[src/rtl/matrix_fifo_sched.sv]
// matrix_fifo_sched
// Merges two producer pixel streams round-robin into the 8-bit matrix FIFO of
// the YOLO feature-map path and schedules fixed-length read bursts from that
// FIFO towards the downstream matrix builder.
//
// Ports:
//   clk, tb_rst                     clock (both FIFO ports) / async active-high reset
//   s0_valid/s0_data/s0_ready       producer 0 handshake
//   s1_valid/s1_data/s1_ready       producer 1 handshake
//   fifo_wr_en/fifo_wr_data         FIFO write port, fifo_wr_full flag in
//   fifo_rd_en/fifo_rd_data         FIFO read port (data 1 cycle after rd_en), fifo_rd_empty in
//   m_ready                         downstream can accept a whole burst
//   m_valid/m_data/m_last           burst output stream
//   occupancy                       internally tracked FIFO word count
//   err_ovf/err_unf                 sticky overflow / underflow flags
module matrix_fifo_sched #(
  parameter int DATA_WIDTH  = 8,
  parameter int DEPTH_WIDTH = 10,
  parameter int BURST_LEN   = 16,
  parameter int HEADROOM    = 4
) (
  input  logic                   clk,
  input  logic                   tb_rst,
  input  logic                   s0_valid,
  input  logic [DATA_WIDTH-1:0]  s0_data,
  output logic                   s0_ready,
  input  logic                   s1_valid,
  input  logic [DATA_WIDTH-1:0]  s1_data,
  output logic                   s1_ready,
  output logic                   fifo_wr_en,
  output logic [DATA_WIDTH-1:0]  fifo_wr_data,
  input  logic                   fifo_wr_full,
  output logic                   fifo_rd_en,
  input  logic [DATA_WIDTH-1:0]  fifo_rd_data,
  input  logic                   fifo_rd_empty,
  input  logic                   m_ready,
  output logic                   m_valid,
  output logic [DATA_WIDTH-1:0]  m_data,
  output logic                   m_last,
  output logic [DEPTH_WIDTH:0]   occupancy,
  output logic                   err_ovf,
  output logic                   err_unf
);

  localparam int CW = DEPTH_WIDTH + 1;
  localparam logic [CW-1:0] WR_LIMIT  = CW'((2 ** DEPTH_WIDTH) - HEADROOM);
  localparam logic [CW-1:0] BURST_WDS = CW'(BURST_LEN);
  localparam logic [CW-1:0] LAST_BEAT = CW'(BURST_LEN - 1);
  localparam logic [CW-1:0] ONE       = CW'(1);
  localparam logic [CW-1:0] ZERO      = CW'(0);

  typedef enum logic [0:0] {IDLE = 1'b0, BURST = 1'b1} state_t;

  state_t          state, state_nxt;
  logic [CW-1:0]   occ;
  logic [CW-1:0]   beat_cnt, beat_cnt_nxt;
  logic            rr_ptr;      // producer that wins when both are valid
  logic            grant0, grant1;
  logic            wr_ok;
  logic            rd_en;
  logic            last_beat;

  // Round-robin grant: single requester always wins, tie goes to rr_ptr.
  always_comb begin
    grant0 = 1'b0;
    grant1 = 1'b0;
    if (s0_valid && s1_valid) begin
      grant0 = ~rr_ptr;
      grant1 = rr_ptr;
    end else begin
      grant0 = s0_valid;
      grant1 = s1_valid;
    end
  end

  // Headroom keeps a few slots free to cover FIFO flag latency; reset blocks writes.
  assign wr_ok        = !tb_rst && (occ < WR_LIMIT) && !fifo_wr_full;
  assign s0_ready     = grant0 && wr_ok;
  assign s1_ready     = grant1 && wr_ok;
  assign fifo_wr_en   = s0_ready | s1_ready;
  assign fifo_wr_data = s1_ready ? s1_data : (s0_ready ? s0_data : {DATA_WIDTH{1'b0}});
  assign fifo_rd_en   = rd_en;
  assign occupancy    = occ;
  // FIFO has no output register; mask data outside valid beats.
  assign m_data       = m_valid ? fifo_rd_data : {DATA_WIDTH{1'b0}};

  // Round-robin pointer moves only on an accepted write.
  always_ff @(posedge clk or posedge tb_rst) begin
    if (tb_rst) begin
      rr_ptr <= 1'b0;
    end else if (fifo_wr_en) begin
      rr_ptr <= s0_ready;
    end
  end

  // Occupancy counter; a simultaneous write and read cancel out.
  always_ff @(posedge clk or posedge tb_rst) begin
    if (tb_rst) begin
      occ <= ZERO;
    end else begin
      case ({fifo_wr_en, rd_en})
        2'b10:   occ <= occ + ONE;
        2'b01:   occ <= (occ != ZERO) ? (occ - ONE) : occ;
        default: occ <= occ;
      endcase
    end
  end

  // Read FSM next state; empty mid-burst just stalls the burst without losing beats.
  always_comb begin
    state_nxt    = state;
    beat_cnt_nxt = beat_cnt;
    rd_en        = 1'b0;
    last_beat    = 1'b0;
    case (state)
      IDLE: begin
        if ((occ >= BURST_WDS) && m_ready) begin
          state_nxt    = BURST;
          beat_cnt_nxt = ZERO;
        end else begin
          state_nxt    = IDLE;
        end
      end
      BURST: begin
        rd_en = !fifo_rd_empty;
        if (rd_en) begin
          beat_cnt_nxt = beat_cnt + ONE;
          if (beat_cnt == LAST_BEAT) begin
            last_beat = 1'b1;
            state_nxt = IDLE;
          end else begin
            state_nxt = BURST;
          end
        end else begin
          state_nxt = BURST;
        end
      end
      default: begin
        state_nxt    = IDLE;
        beat_cnt_nxt = ZERO;
      end
    endcase
  end

  // Read FSM state and beat counter registers.
  always_ff @(posedge clk or posedge tb_rst) begin
    if (tb_rst) begin
      state    <= IDLE;
      beat_cnt <= ZERO;
    end else begin
      state    <= state_nxt;
      beat_cnt <= beat_cnt_nxt;
    end
  end

  // Output stream flags aligned with the FIFO read latency, plus sticky error flags.
  always_ff @(posedge clk or posedge tb_rst) begin
    if (tb_rst) begin
      m_valid <= 1'b0;
      m_last  <= 1'b0;
      err_ovf <= 1'b0;
      err_unf <= 1'b0;
    end else begin
      m_valid <= rd_en;
      m_last  <= last_beat;
      err_ovf <= err_ovf | (fifo_wr_en & fifo_wr_full);
      err_unf <= err_unf | (rd_en & fifo_rd_empty);
    end
  end

endmodule

[config.mk]
export PLATFORM = ihp-sg13g2
export DESIGN_NAME = matrix_fifo_sched
export DESIGN_NICKNAME = d
export VERILOG_FILES = /design/src/rtl/matrix_fifo_sched.sv
export SDC_FILE = /design/constraint.sdc
export NUM_CORES = 1
export LEC_CHECK = 0
export ABC_CLOCK_PERIOD_IN_PS = 1600
export BUFFER_PORTS_ARGS = -buffer_cell sg13g2_buf_2
export CAP_MARGIN = 10
export CORE_MARGIN = 20
export CORE_UTILIZATION = 50
export DETAILED_ROUTE_END_ITERATION = 6
export PLACE_DENSITY = 0.79
export SLEW_MARGIN = 20
export SYNTH_ARGS = -nofsm -noshare
export SYNTH_HDL_FRONTEND = slang
export SYNTH_SLANG_ARGS = --single-unit
[constraint.sdc]
create_clock -name clk -period 1.6 [get_ports clk]
set_clock_uncertainty 0.15 [all_clocks]
set_input_delay 0.24 -clock clk [delete_from_list [all_inputs] [get_ports clk]]
set_output_delay 0.24 -clock clk [all_outputs]
set_load 0.03 [all_outputs]
[Word-level counts from Yosys, hierarchy flattened]
Cells that the tools add are included.
Widths: inputs -> output; s select.
Storage, ports and cells
  register bits: 28
  bits in latches: 0
  bits in writable memories: 0
  bits in read-only memories: 0
  output and inout port bits: 35
  memories: 0
Operators by class
  $add $sub $neg: 3
  multiply operators: 0
  divide/modulo/power cells: 0
  order comparisons: 2
  equal/unequal tests: 6
  shift-type cells: 0
  muxes and demuxes: 18
  bitwise operators: 7
  reductions and logical operators: 13
Operators by type and width (number)
  $pmux 11 s2: 2
  $mux 11: 3
  $mux 8: 3
  $add 11x1->11 const B: 2
  $eq 11x4->1 const B: 1
  $ge 11x5->1 const B: 1
  $lt 11x10->1 const B: 1
  $reduce_bool 11->1: 1
  $sub 11x1->11 const B: 1
  $mux 1: 9
  $logic_and 1x1->1: 6
  $ne 2x2->1 const B: 3
  $reduce_and 2->1: 2
  $logic_not 1->1: 3
  $or 1x1->1: 3
  $and 1x1->1: 2
  $eq 2x1->1 const B: 1
  $eq 2x2->1 const B: 1
  $not 1->1: 2
  $pmux 1 s2: 1
  $reduce_bool 2->1: 1

[Longest topological paths before layout]
Gate-level depths: netlist of the first run.
  depth after elaboration: 8
  mapped depth: 6
  gate-level depth less buffers: 6

[Worst setup path before layout of the first run]
Ideal clock, no wire load.
  kind: flip-flop to output port
  start: register occ[6], in the netlist occupancy[6]
  end: output fifo_wr_data[0]
  data arrival time: 1.165 ns
  data required time: 1.210 ns
  setup slack: 0.045 ns
  cell stages (with the launch flop): 7
  buffers on the path: 1
  path through: dfrbpq_1 > and4_2 > a21oi_1 > and2_1 > buf_1 > nand2_1 > o21ai_1
On the way
  longest elaborated chain between the ends: 6
  elaborated cells on any way between the ends: 7
RTL lines
  start: declaration: RTL line 55  | logic [CW-1:0] occ;
  start signal: assignment: RTL line 102  | 2'b10: occ <= occ + ONE;
  start signal: assignment: RTL line 103  | 2'b01: occ <= (occ != ZERO) ? (occ - ONE) : occ;
  $lt 11x10->1: RTL line 77  | assign wr_ok = !tb_rst && (occ < WR_LIMIT) && !fifo_wr_full;
  $logic_and 1x1->1 (2 in a row): RTL line 77
  $logic_and 1x1->1: RTL line 78  | assign s0_ready = grant0 && wr_ok;
  named net s0_ready: RTL line 26  | output logic s0_ready,
  $mux 8 (2 in a row): RTL line 81  | assign fifo_wr_data = s1_ready ? s1_data : (s0_ready ? s0_data : {DATA_WIDTH{1'b0}});
  end: declaration: RTL line 31  | output logic [DATA_WIDTH-1:0] fifo_wr_data,
The timed path passes the listed nets, and every way through them passes these cells.

[Worst setup path after layout of the first run]
  start: register occ[4], in the netlist occupancy[4]
  end: output fifo_wr_data[1]
On the way
  longest elaborated chain between the ends: 6
  elaborated cells on any way between the ends: 7
RTL lines (RTL line)
  $lt 11x10->1 (*): 77
  $logic_and 1x1->1 (*) (2 in a row): 77
  $logic_and 1x1->1: 78
  $mux 8: 81
  $mux 8 (*): 81
Every way passes the cells marked *; elsewhere a longest branch is shown, timed or not.

==> results.md, run 1 <==
- Post-synthesis compound-gate area fraction: 0.1004
- Combinational share of power: 0.342
- XOR/XNOR Fraction of Synth Area: 0.04549
- VDD IR max: 4.599 mV
- Ys Warns: 1
- Initial antenna violation count: 0
- Main synth FF type: dfrbpq_1
- Fin crit share: 0.9418
- Final antenna-violating net count: 0
- # Taps: 0
- Most frequent cells in the layout: buf_2, buf_1, dfrbpq_1, inv_1, nand2_1
- Placed standard-cell area: about 0.0036 mm^2
- Worst r2r dst: occupancy[9]
- Hold path depth: 3
- Max_cap viols: 0
- Remaining global-route overflow: 0
- Worst-margin pin slew: around 0.32 ns
- Largest family of logic cells by synthesized area: simple AND/OR/NAND/NOR gates
- Sw frac: 0.3024
- Largest net degree at the start of global routing: 9
- Setup-failing EPs final: 0
- Filler-free cell count of the finished design: 286
- Static leakage power: between 100 and 150 nW
- Final core utilization: 0.6849
- Crit start category: flip-flop
- Setup CP Type: flip-flop to output port
- Maximum clock frequency: ~660 MHz
- Full die area: 0.01341 mm^2
- Top sig layer: Metal4
- Synth Instances: 193
- CTS tree: built
- Via density: roughly 5.4
- Slowest CP cell: dfrbpq_1
- Placed cells: around 270
- Sequential share of the synthesized area: 0.4435
- Die width: 115.8 um
- Hold_sp: m_ready
- Nets: between 300 and 400
- Share of layout cells above drive strength 1: 0.2832
- Clock share of power: 0.111
- Metal4 wire length: approximately 160 um
- Metal2 Wirelength: 3.479 mm
- Post-synth cell types: 32
- Netlist Area Pre-Place: 0.002872 mm^2
- Status: completed
- Switching pwr: 0.6798 mW
- Int Power: between 1.5 and 2 mW
- Pwr dens: between 600 and 700 mW/mm^2
- PortBufs: 63
- DR WL/cell: approximately 22 um
- H-Tree Depth: 2
- # DRC: 0
- Detailed Routing Iterations Pass 1: 4
- # fillers: approximately 280
- RR Startpoint: occupancy[4]
- First-pass GRT wire length: 9.828 mm
- Clock Sink Count: 26
- Metal3 WL: roughly 2.6 mm
- Final min period: 1.507 ns
- Synthesized-area fraction occupied by and/or/nand/nor cells: 0.3165
- Max-fanout violation count: 0
- Syn_area_per_cell: roughly 15 um^2
- Routability cong.: just under 0.6
- Crit path DAT: 1.12 ns
- Total CTS buffers: 5
- Vias after detailed routing: between 1500 and 2000
- Clock Latency Late Sink: 0.19 ns
- Final hold vios: 0
- Hold WC Path Type: input port to flip-flop
- Final instance area: between 0.003 and 0.004 mm^2
- CP Capture Type: output port
- Final WL: 6.265 mm
- Die Ht: 115.8 um
- Tot Pwr: roughly 2.2 mW
- ANT cells: 0
- Setup TNS: 0 ns
- Vias in the first global route: 1565
- Mux cell area share after synthesis: 0.03159
- IO Pins: 66
- Hold Path End: state
- Worst endpoint required time: 1.21 ns
- Most common cell after layout, fill and taps aside: buf_2
- CTS Buffer Depth: 2
- 1st-iter DRT viols: 83
- Row count: 19
- Seq pwr share: 0.547
- DP Wirelength: 5.256 mm
- Worst-path cell chain: and4_1 -> a21oi_2 -> and2_2 -> buf_4 -> nand2_1 -> o21ai_1 -> buf_2
- Number of synthesized register bits: 26
- Root Driver: buf_4
- Worst-path maximum fanout: 8
- Worst relative slew slack: 0.8723
- Layout area overhead: 29.06%
- Reg clk slew, reported paths: ~0.050 ns
- Core area: 0.005412 mm^2
- Count of pins over their slew limit: 0
- Initial Util: 0.5307
- Worst Reg2Reg Path Length in Cells: 6
- Slowest stage delay, CP: ~0.24 ns
- Total GRT Usage: 0.06385
- Reg2reg setup slack: approximately 0.15 ns
registers in the layout, summed over array words and instances, names as in the netlist:
name,flops
state,1
m_last,1
m_valid,1
rr_ptr,1
occupancy,11
beat_cnt,11
layout make-up:
cell class / count / area (um^2) / area share
inverter: 21 / 114.3 / 0.03084
tie: 2 / 14.52 / 0.003916
clock buffer: 5 / 72.58 / 0.01958
timing repair buffer: 91 / 791.1 / 0.2134
multi-input combinational: 139 / 1426 / 0.3847
clock inverter: 2 / 10.89 / 0.002937
sequential: 26 / 1277 / 0.3446
cells in the mapped netlist (2+ instances only):
cell / count / area (um^2)
mux2_1: 5 / 90.72
nor3_1: 10 / 90.72
or3_1: 2 / 25.40
buf_1: 4 / 29.03
or4_1: 2 / 29.03
inv_1: 21 / 114.3
and2_1: 13 / 117.9
nor4_1: 4 / 43.55
dfrbpq_1: 26 / 1274
o21ai_1: 16 / 145.2
a21oi_1: 6 / 54.43
nand2_1: 19 / 137.9
nor2b_1: 3 / 27.22
xor2_1: 5 / 72.58
nor2_1: 13 / 94.35
or2_1: 2 / 18.14
nand3_1: 11 / 99.79
nor3_2: 3 / 48.99
nand2b_1: 3 / 27.22
a22oi_1: 3 / 32.55
nand4_1: 4 / 43.55
buf_4: 2 / 29.03
xnor2_1: 4 / 58.06
and3_1: 2 / 25.40
a221oi_1: 3 / 43.55
repair_timing:
item / 4_1_cts / 5_1_grt
endpoints found under the setup margin: 8 / 8
hold buffers: 0 / 0
gates resized for setup: 3 / 4
setup buffers: 1 / 5
pin swaps: 1 / 3
critical path, delay by kind of cell (launching register included):
family | cells | cell delay (ns)
and+or+nand+nor | 3 | 0.34
DFF | 1 | 0.24
buffers and inverters | 2 | 0.21
AOI/OAI and AO/OA | 2 | 0.13
worst max-delay path by stage:
stage / start / to / depth (start not counted)
2_1_floorplan: occupancy[6] / fifo_wr_data[0] / 6
3_3_place_gp: fifo_wr_full / fifo_wr_data[5] / 7
3_5_place_dp: fifo_wr_full / fifo_wr_data[1] / 7
4_1_cts: occupancy[4] / fifo_wr_en / 3
5_1_grt: occupancy[4] / fifo_wr_data[1] / 7
6_report: occupancy[4] / fifo_wr_data[1] / 7
cell families (layout without fill, tap and decap cells):
group | count (synthesis) | count (layout)
XOR/XNOR | 9 | 9
other | 1 | 2
multiplexers | 5 | 5
flip-flops | 26 | 26
buffers and inverters | 27 | 119
AO/OA/AOI/OAI | 29 | 29
AND/OR/NAND/NOR | 96 | 96
per-stage QoR:
| step | hold slack (ns) | setup slack [ns] |
|---|---|---|
| 2_1_floorplan | 0.1200 | 0.04480 |
| 3_3_place_gp | 0.1362 | 0.08867 |
| 3_5_place_dp | 0.1407 | 0.07631 |
| 4_1_cts | 0.08849 | 0.003518 |
| 5_1_grt | 0.09407 | -0.01125 |
| 6_report | 0.09863 | 0.09307 |
power by group through the flow:
stage / Sequential [mW] / Combinational (mW) / Clock [mW]
finish: 1.23 / 0.769 / 0.251
global placement: 1.23 / 0.754 / 0
detailed placement: 1.24 / 0.767 / 0
floorplan: 1.37 / 0.362 / 0
global route: 1.25 / 0.849 / 0.275
CTS: 1.23 / 0.771 / 0.259
per-layer routing:
layer | vias up | track usage
Metal2 | 657 | 0.1720
Metal1 | 861 | -
Metal4 | 0 | 0
Metal3 | 35 | 0.09359
Metal5 | - | 0
No activity file was read; power rests on OpenSTA's default activity.
==> run 2: changes to the inputs <==
Settings changed: ABC_AREA from default to 1, CORE_UTILIZATION 50 to 52, PLACE_DENSITY 0.79 to 0.8.
==> run 2 against run 1 <==
- the flow now finishes with violations (setup timing)
- cell count increased by 43%
- clock power is 8.0% higher
- largest power group is now combinational logic
- global-route usage grew 1.4 points
- combinational power rose by 110%
==> results.md, run 2 <==
- Metal4 wire length: 362 um (was 160 um)
- Clock Sink Count: 26 (unchanged)
- CTS Buffer Depth: 2 (unchanged)
- Failing checks: setup timing
- Total GRT Usage: 0.07758 (was 0.06385)
- Via density: 5.293 (was 5.430)
- Yosys top cell area share: 0.3977 (was 0.4435)
- Die Ht: 118.5 um (was 115.8 um)
- First-pass GRT wire length: 12.12 mm (was 9.828 mm)
- Ys Warns: 1 (unchanged)
- Pwr dens: 693.4 mW/mm^2 (was 606.5 mW/mm^2)
- Sequential share of the synthesized area: 0.3977 (was 0.4435)
- Row count: 20 (was 19)
- Hold path depth: 2 (was 3)
- DR WL/cell: 20.86 um (was 21.91 um)
- Crit start category: flip-flop (unchanged)
- Final Worst Setup Slack: -0.1437 ns (was 0.09307 ns)
- Placed cells: 363 (was 274)
- Routability cong.: 0.5970 (was 0.5791)
- Most common cell after layout, fill and taps aside: buf_1 (was buf_2)
- Root Driver: buf_4 (unchanged)
- Combinational share of power: 0.502 (was 0.342)
- Number of synthesized register bits: 26 (unchanged)
- RR Startpoint: occupancy[9] (was occupancy[4])
- Most frequent cells in the layout: buf_1, buf_2, inv_1, nand2_1, o21ai_1 (was buf_2, buf_1, dfrbpq_1, inv_1, nand2_1)
- Reg clk slew, reported paths: 0.05 ns (about the same)
- Syn_area_per_cell: 12.61 um^2 (was 14.88 um^2)
- VDD IR max: 11.45 mV (was 4.599 mV)
- Worst-margin pin slew: 0.1870 ns (was 0.3201 ns)
- Max_cap viols: 0 (unchanged)
- # Taps: 0 (unchanged)
- RSZ-0062 raised after global routing: true
- Synth cell count leaders: inv_1, nand2_1, dfrbpq_1, nor2_1, o21ai_1 (was dfrbpq_1, inv_1, nand2_1, o21ai_1)
- Clock share of power: 0.083 (was 0.111)
- Worst r2r dst: occupancy[9] (unchanged)
- 1st-iter DRT viols: 116 (was 83)
- IO Pins: 66 (unchanged)
- Synth Instances: 254 (was 193)
- Hold WC Path Type: flip-flop to flip-flop (was input port to flip-flop)
- # DRC: 0 (unchanged)
- Final min period: 1.744 ns (was 1.507 ns)
- Post-synth cell types: 28 (was 32)
- CTS tree: built (unchanged)
- Final hold vios: 0 (unchanged)
- ANT cells: 0 (unchanged)
- Hold Path End: beat_cnt[9] (was state)
- Metal2 Wirelength: 4.087 mm (was 3.479 mm)
- Metal3 WL: 4.102 mm (was 2.625 mm)
- Total CTS buffers: 5 (unchanged)
- Reg2reg setup slack: -0.14 ns (was 0.15 ns)
- Switching pwr: 1.197 mW (was 0.6798 mW)
- Vias in the first global route: 2111 (was 1565)
- Fin crit share: 1.090 (was 0.9418)
- Worst Reg2Reg Path Length in Cells: 17 (was 6)
- Final WL: 8.553 mm (was 6.265 mm)
- Full die area: 0.01404 mm^2 (was 0.01341 mm^2)
- # fillers: 236 (was 276)
- Main synth FF type: dfrbpq_1 (unchanged)
- Crit path DAT: 1.68 ns (was 1.12 ns)
- Max-fanout violation count: 0 (unchanged)
- Setup WS pre-CTS: -0.1183 ns (was 0.07631 ns)
- H-Tree Depth: 2 (unchanged)
- Core area: 0.005915 mm^2 (was 0.005412 mm^2)
- PortBufs: 63 (unchanged)
- Sw frac: 0.3681 (was 0.3024)
- Status: finished, violations left (was completed)
- Cell taking the most area after synthesis: dfrbpq_1 (unchanged)
- Hold_sp: beat_cnt[9] (was m_ready)
- Final antenna-violating net count: 0 (unchanged)
- Setup-failing EPs final: 14 (was 0)
- Maximum clock frequency: 573.5 MHz (was 663.6 MHz)
- Remaining global-route overflow: 0 (unchanged)
- Static leakage power: 116.8 nW (was 126.5 nW)
- Int Power: 2.054 mW (was 1.568 mW)
- Die width: 118.5 um (was 115.8 um)
- Vias after detailed routing: 2170 (was 1553)
- CP Capture Type: flip-flop (was output port)
- Top cells by area, synth: dfrbpq_1, nand2_1, inv_1, o21ai_1, nor2_1 (was dfrbpq_1, o21ai_1, nand2_1, and2_1, inv_1)
- Seq pwr share: 0.415 (was 0.547)
- Final core utilization: 0.7926 (was 0.6849)
- Filler-free cell count of the finished design: 410 (was 286)
- Worst-path maximum fanout: 6 (was 8)
- Clock Latency Late Sink: 0.20 ns (was 0.19 ns)
- Initial Util: 0.5414 (was 0.5307)
- Nets: 440 (was 317)
- Layout area overhead: 46.40% (was 29.06%)
- Setup CP Type: flip-flop to flip-flop (was flip-flop to output port)
- Largest net degree at the start of global routing: 9 (unchanged)
- Count of pins over their slew limit: 0 (unchanged)
- Worst relative slew slack: 0.9254 (was 0.8723)
- Hold-fix buffers, CTS: 0 (unchanged)
- Most common cell in the netlist: inv_1 (was dfrbpq_1)
- Worst endpoint required time: 1.53 ns (was 1.21 ns)
- Detailed Routing Iterations Pass 1: 4 (unchanged)
- Netlist Area Pre-Place: 0.003202 mm^2 (was 0.002872 mm^2)
- Share of layout cells above drive strength 1: 0.3415 (was 0.2832)
- DP Wirelength: 6.165 mm (was 5.256 mm)
- Initial antenna violation count: 0 (unchanged)
==> run 2: per-layer routing <==
layer	vias to the layer above	GRT usage	share of wire
Metal2	970	0.1777	0.48
Metal5	-	0	0
Metal1	1126	-	-
Metal4	0	0	0.042
Metal3	74	0.1372	0.48
==> run 2: kinds of logic after synthesis <==
logic type      share of synthesized area
flops                              0.3977
buf+inv                            0.1060
compound gates                     0.1059
other cells                      0.002266
xor+xnor                          0.05439
simple gates                       0.3337
==> run 2: power groups by stage <==
stage	Combinational (mW)	Sequential, mW	Clock, mW
after floorplan	0.725	1.51	0
after global placement	1.35	1.36	0
after detailed placement	1.37	1.37	0
after CTS	1.43	1.35	0.275
after global routing	1.78	1.37	0.299
final	1.63	1.35	0.271
==> run 2: stage by stage <==
stage | setup TNS [ns] | hold WS [ns] | power (mW) | cell area [um^2]
floorplan | 0 | 0.1249 | 2.232 | 3235
global placement | -0.4184 | 0.1290 | 2.709 | 4150
detailed placement | -0.6911 | 0.1275 | 2.737 | 4150
CTS | -0.1872 | 0.1382 | 3.049 | 4347
global route | -2.888 | 0.1631 | 3.447 | 4688
finish | -0.8220 | 0.1566 | 3.251 | 4688
==> run 2: how the worst max path moves through the flow <==
stage	to	start	slack (ns)	depth (start not counted)
6_report	occupancy[9]	occupancy[9]	-0.14	17
5_1_grt	occupancy[9]	occupancy[9]	-0.29	17
4_1_cts	occupancy[9]	occupancy[9]	-0.03	16
3_5_place_dp	occupancy[10]	tb_rst	-0.12	14
3_3_place_gp	occupancy[9]	tb_rst	-0.09	18
2_1_floorplan	occupancy[9]	tb_rst	0.0002	17
==> run 2: what timing repair did <==
| item | in CTS | in global routing |
|---|---|---|
| setup endpoints to repair | 12 | 31 |
| setup buffers | 11 | 33 |
| cloned | 0 | 0 |
| endpoints found under the hold margin | 0 | 0 |
| resized for setup | 5 | 30 |
| pin swaps | 6 | 12 |
==> run 2: area by class of cell <==
class	instances	area, um^2	area share
clock inverter	2	10.89	0.002322
sequential	26	1292	0.2755
timing repair buffer	152	1326	0.2829
tie	2	14.52	0.003096
multi-input combinational	171	1662	0.3545
inverter	51	303.0	0.06463
clock buffer	6	79.83	0.01703
==> run 2: critical path, stage by stage (launching register included) <==
cell and delay [ns]:
dfrbpq_2 0.20, nand2_2 0.07, nor2_2 0.07, a21oi_2 0.09, o21ai_1 0.08, nand2_2 0.14
buf_8 0.12, xnor2_1 0.13, nor2_1 0.06, nand2_1 0.05, nand2_2 0.06, nand2_2 0.04
nand2_2 0.06, nand2_2 0.05, nand2_1 0.05, nand2_1 0.04, nand3_1 0.11, nand2_1 0.07
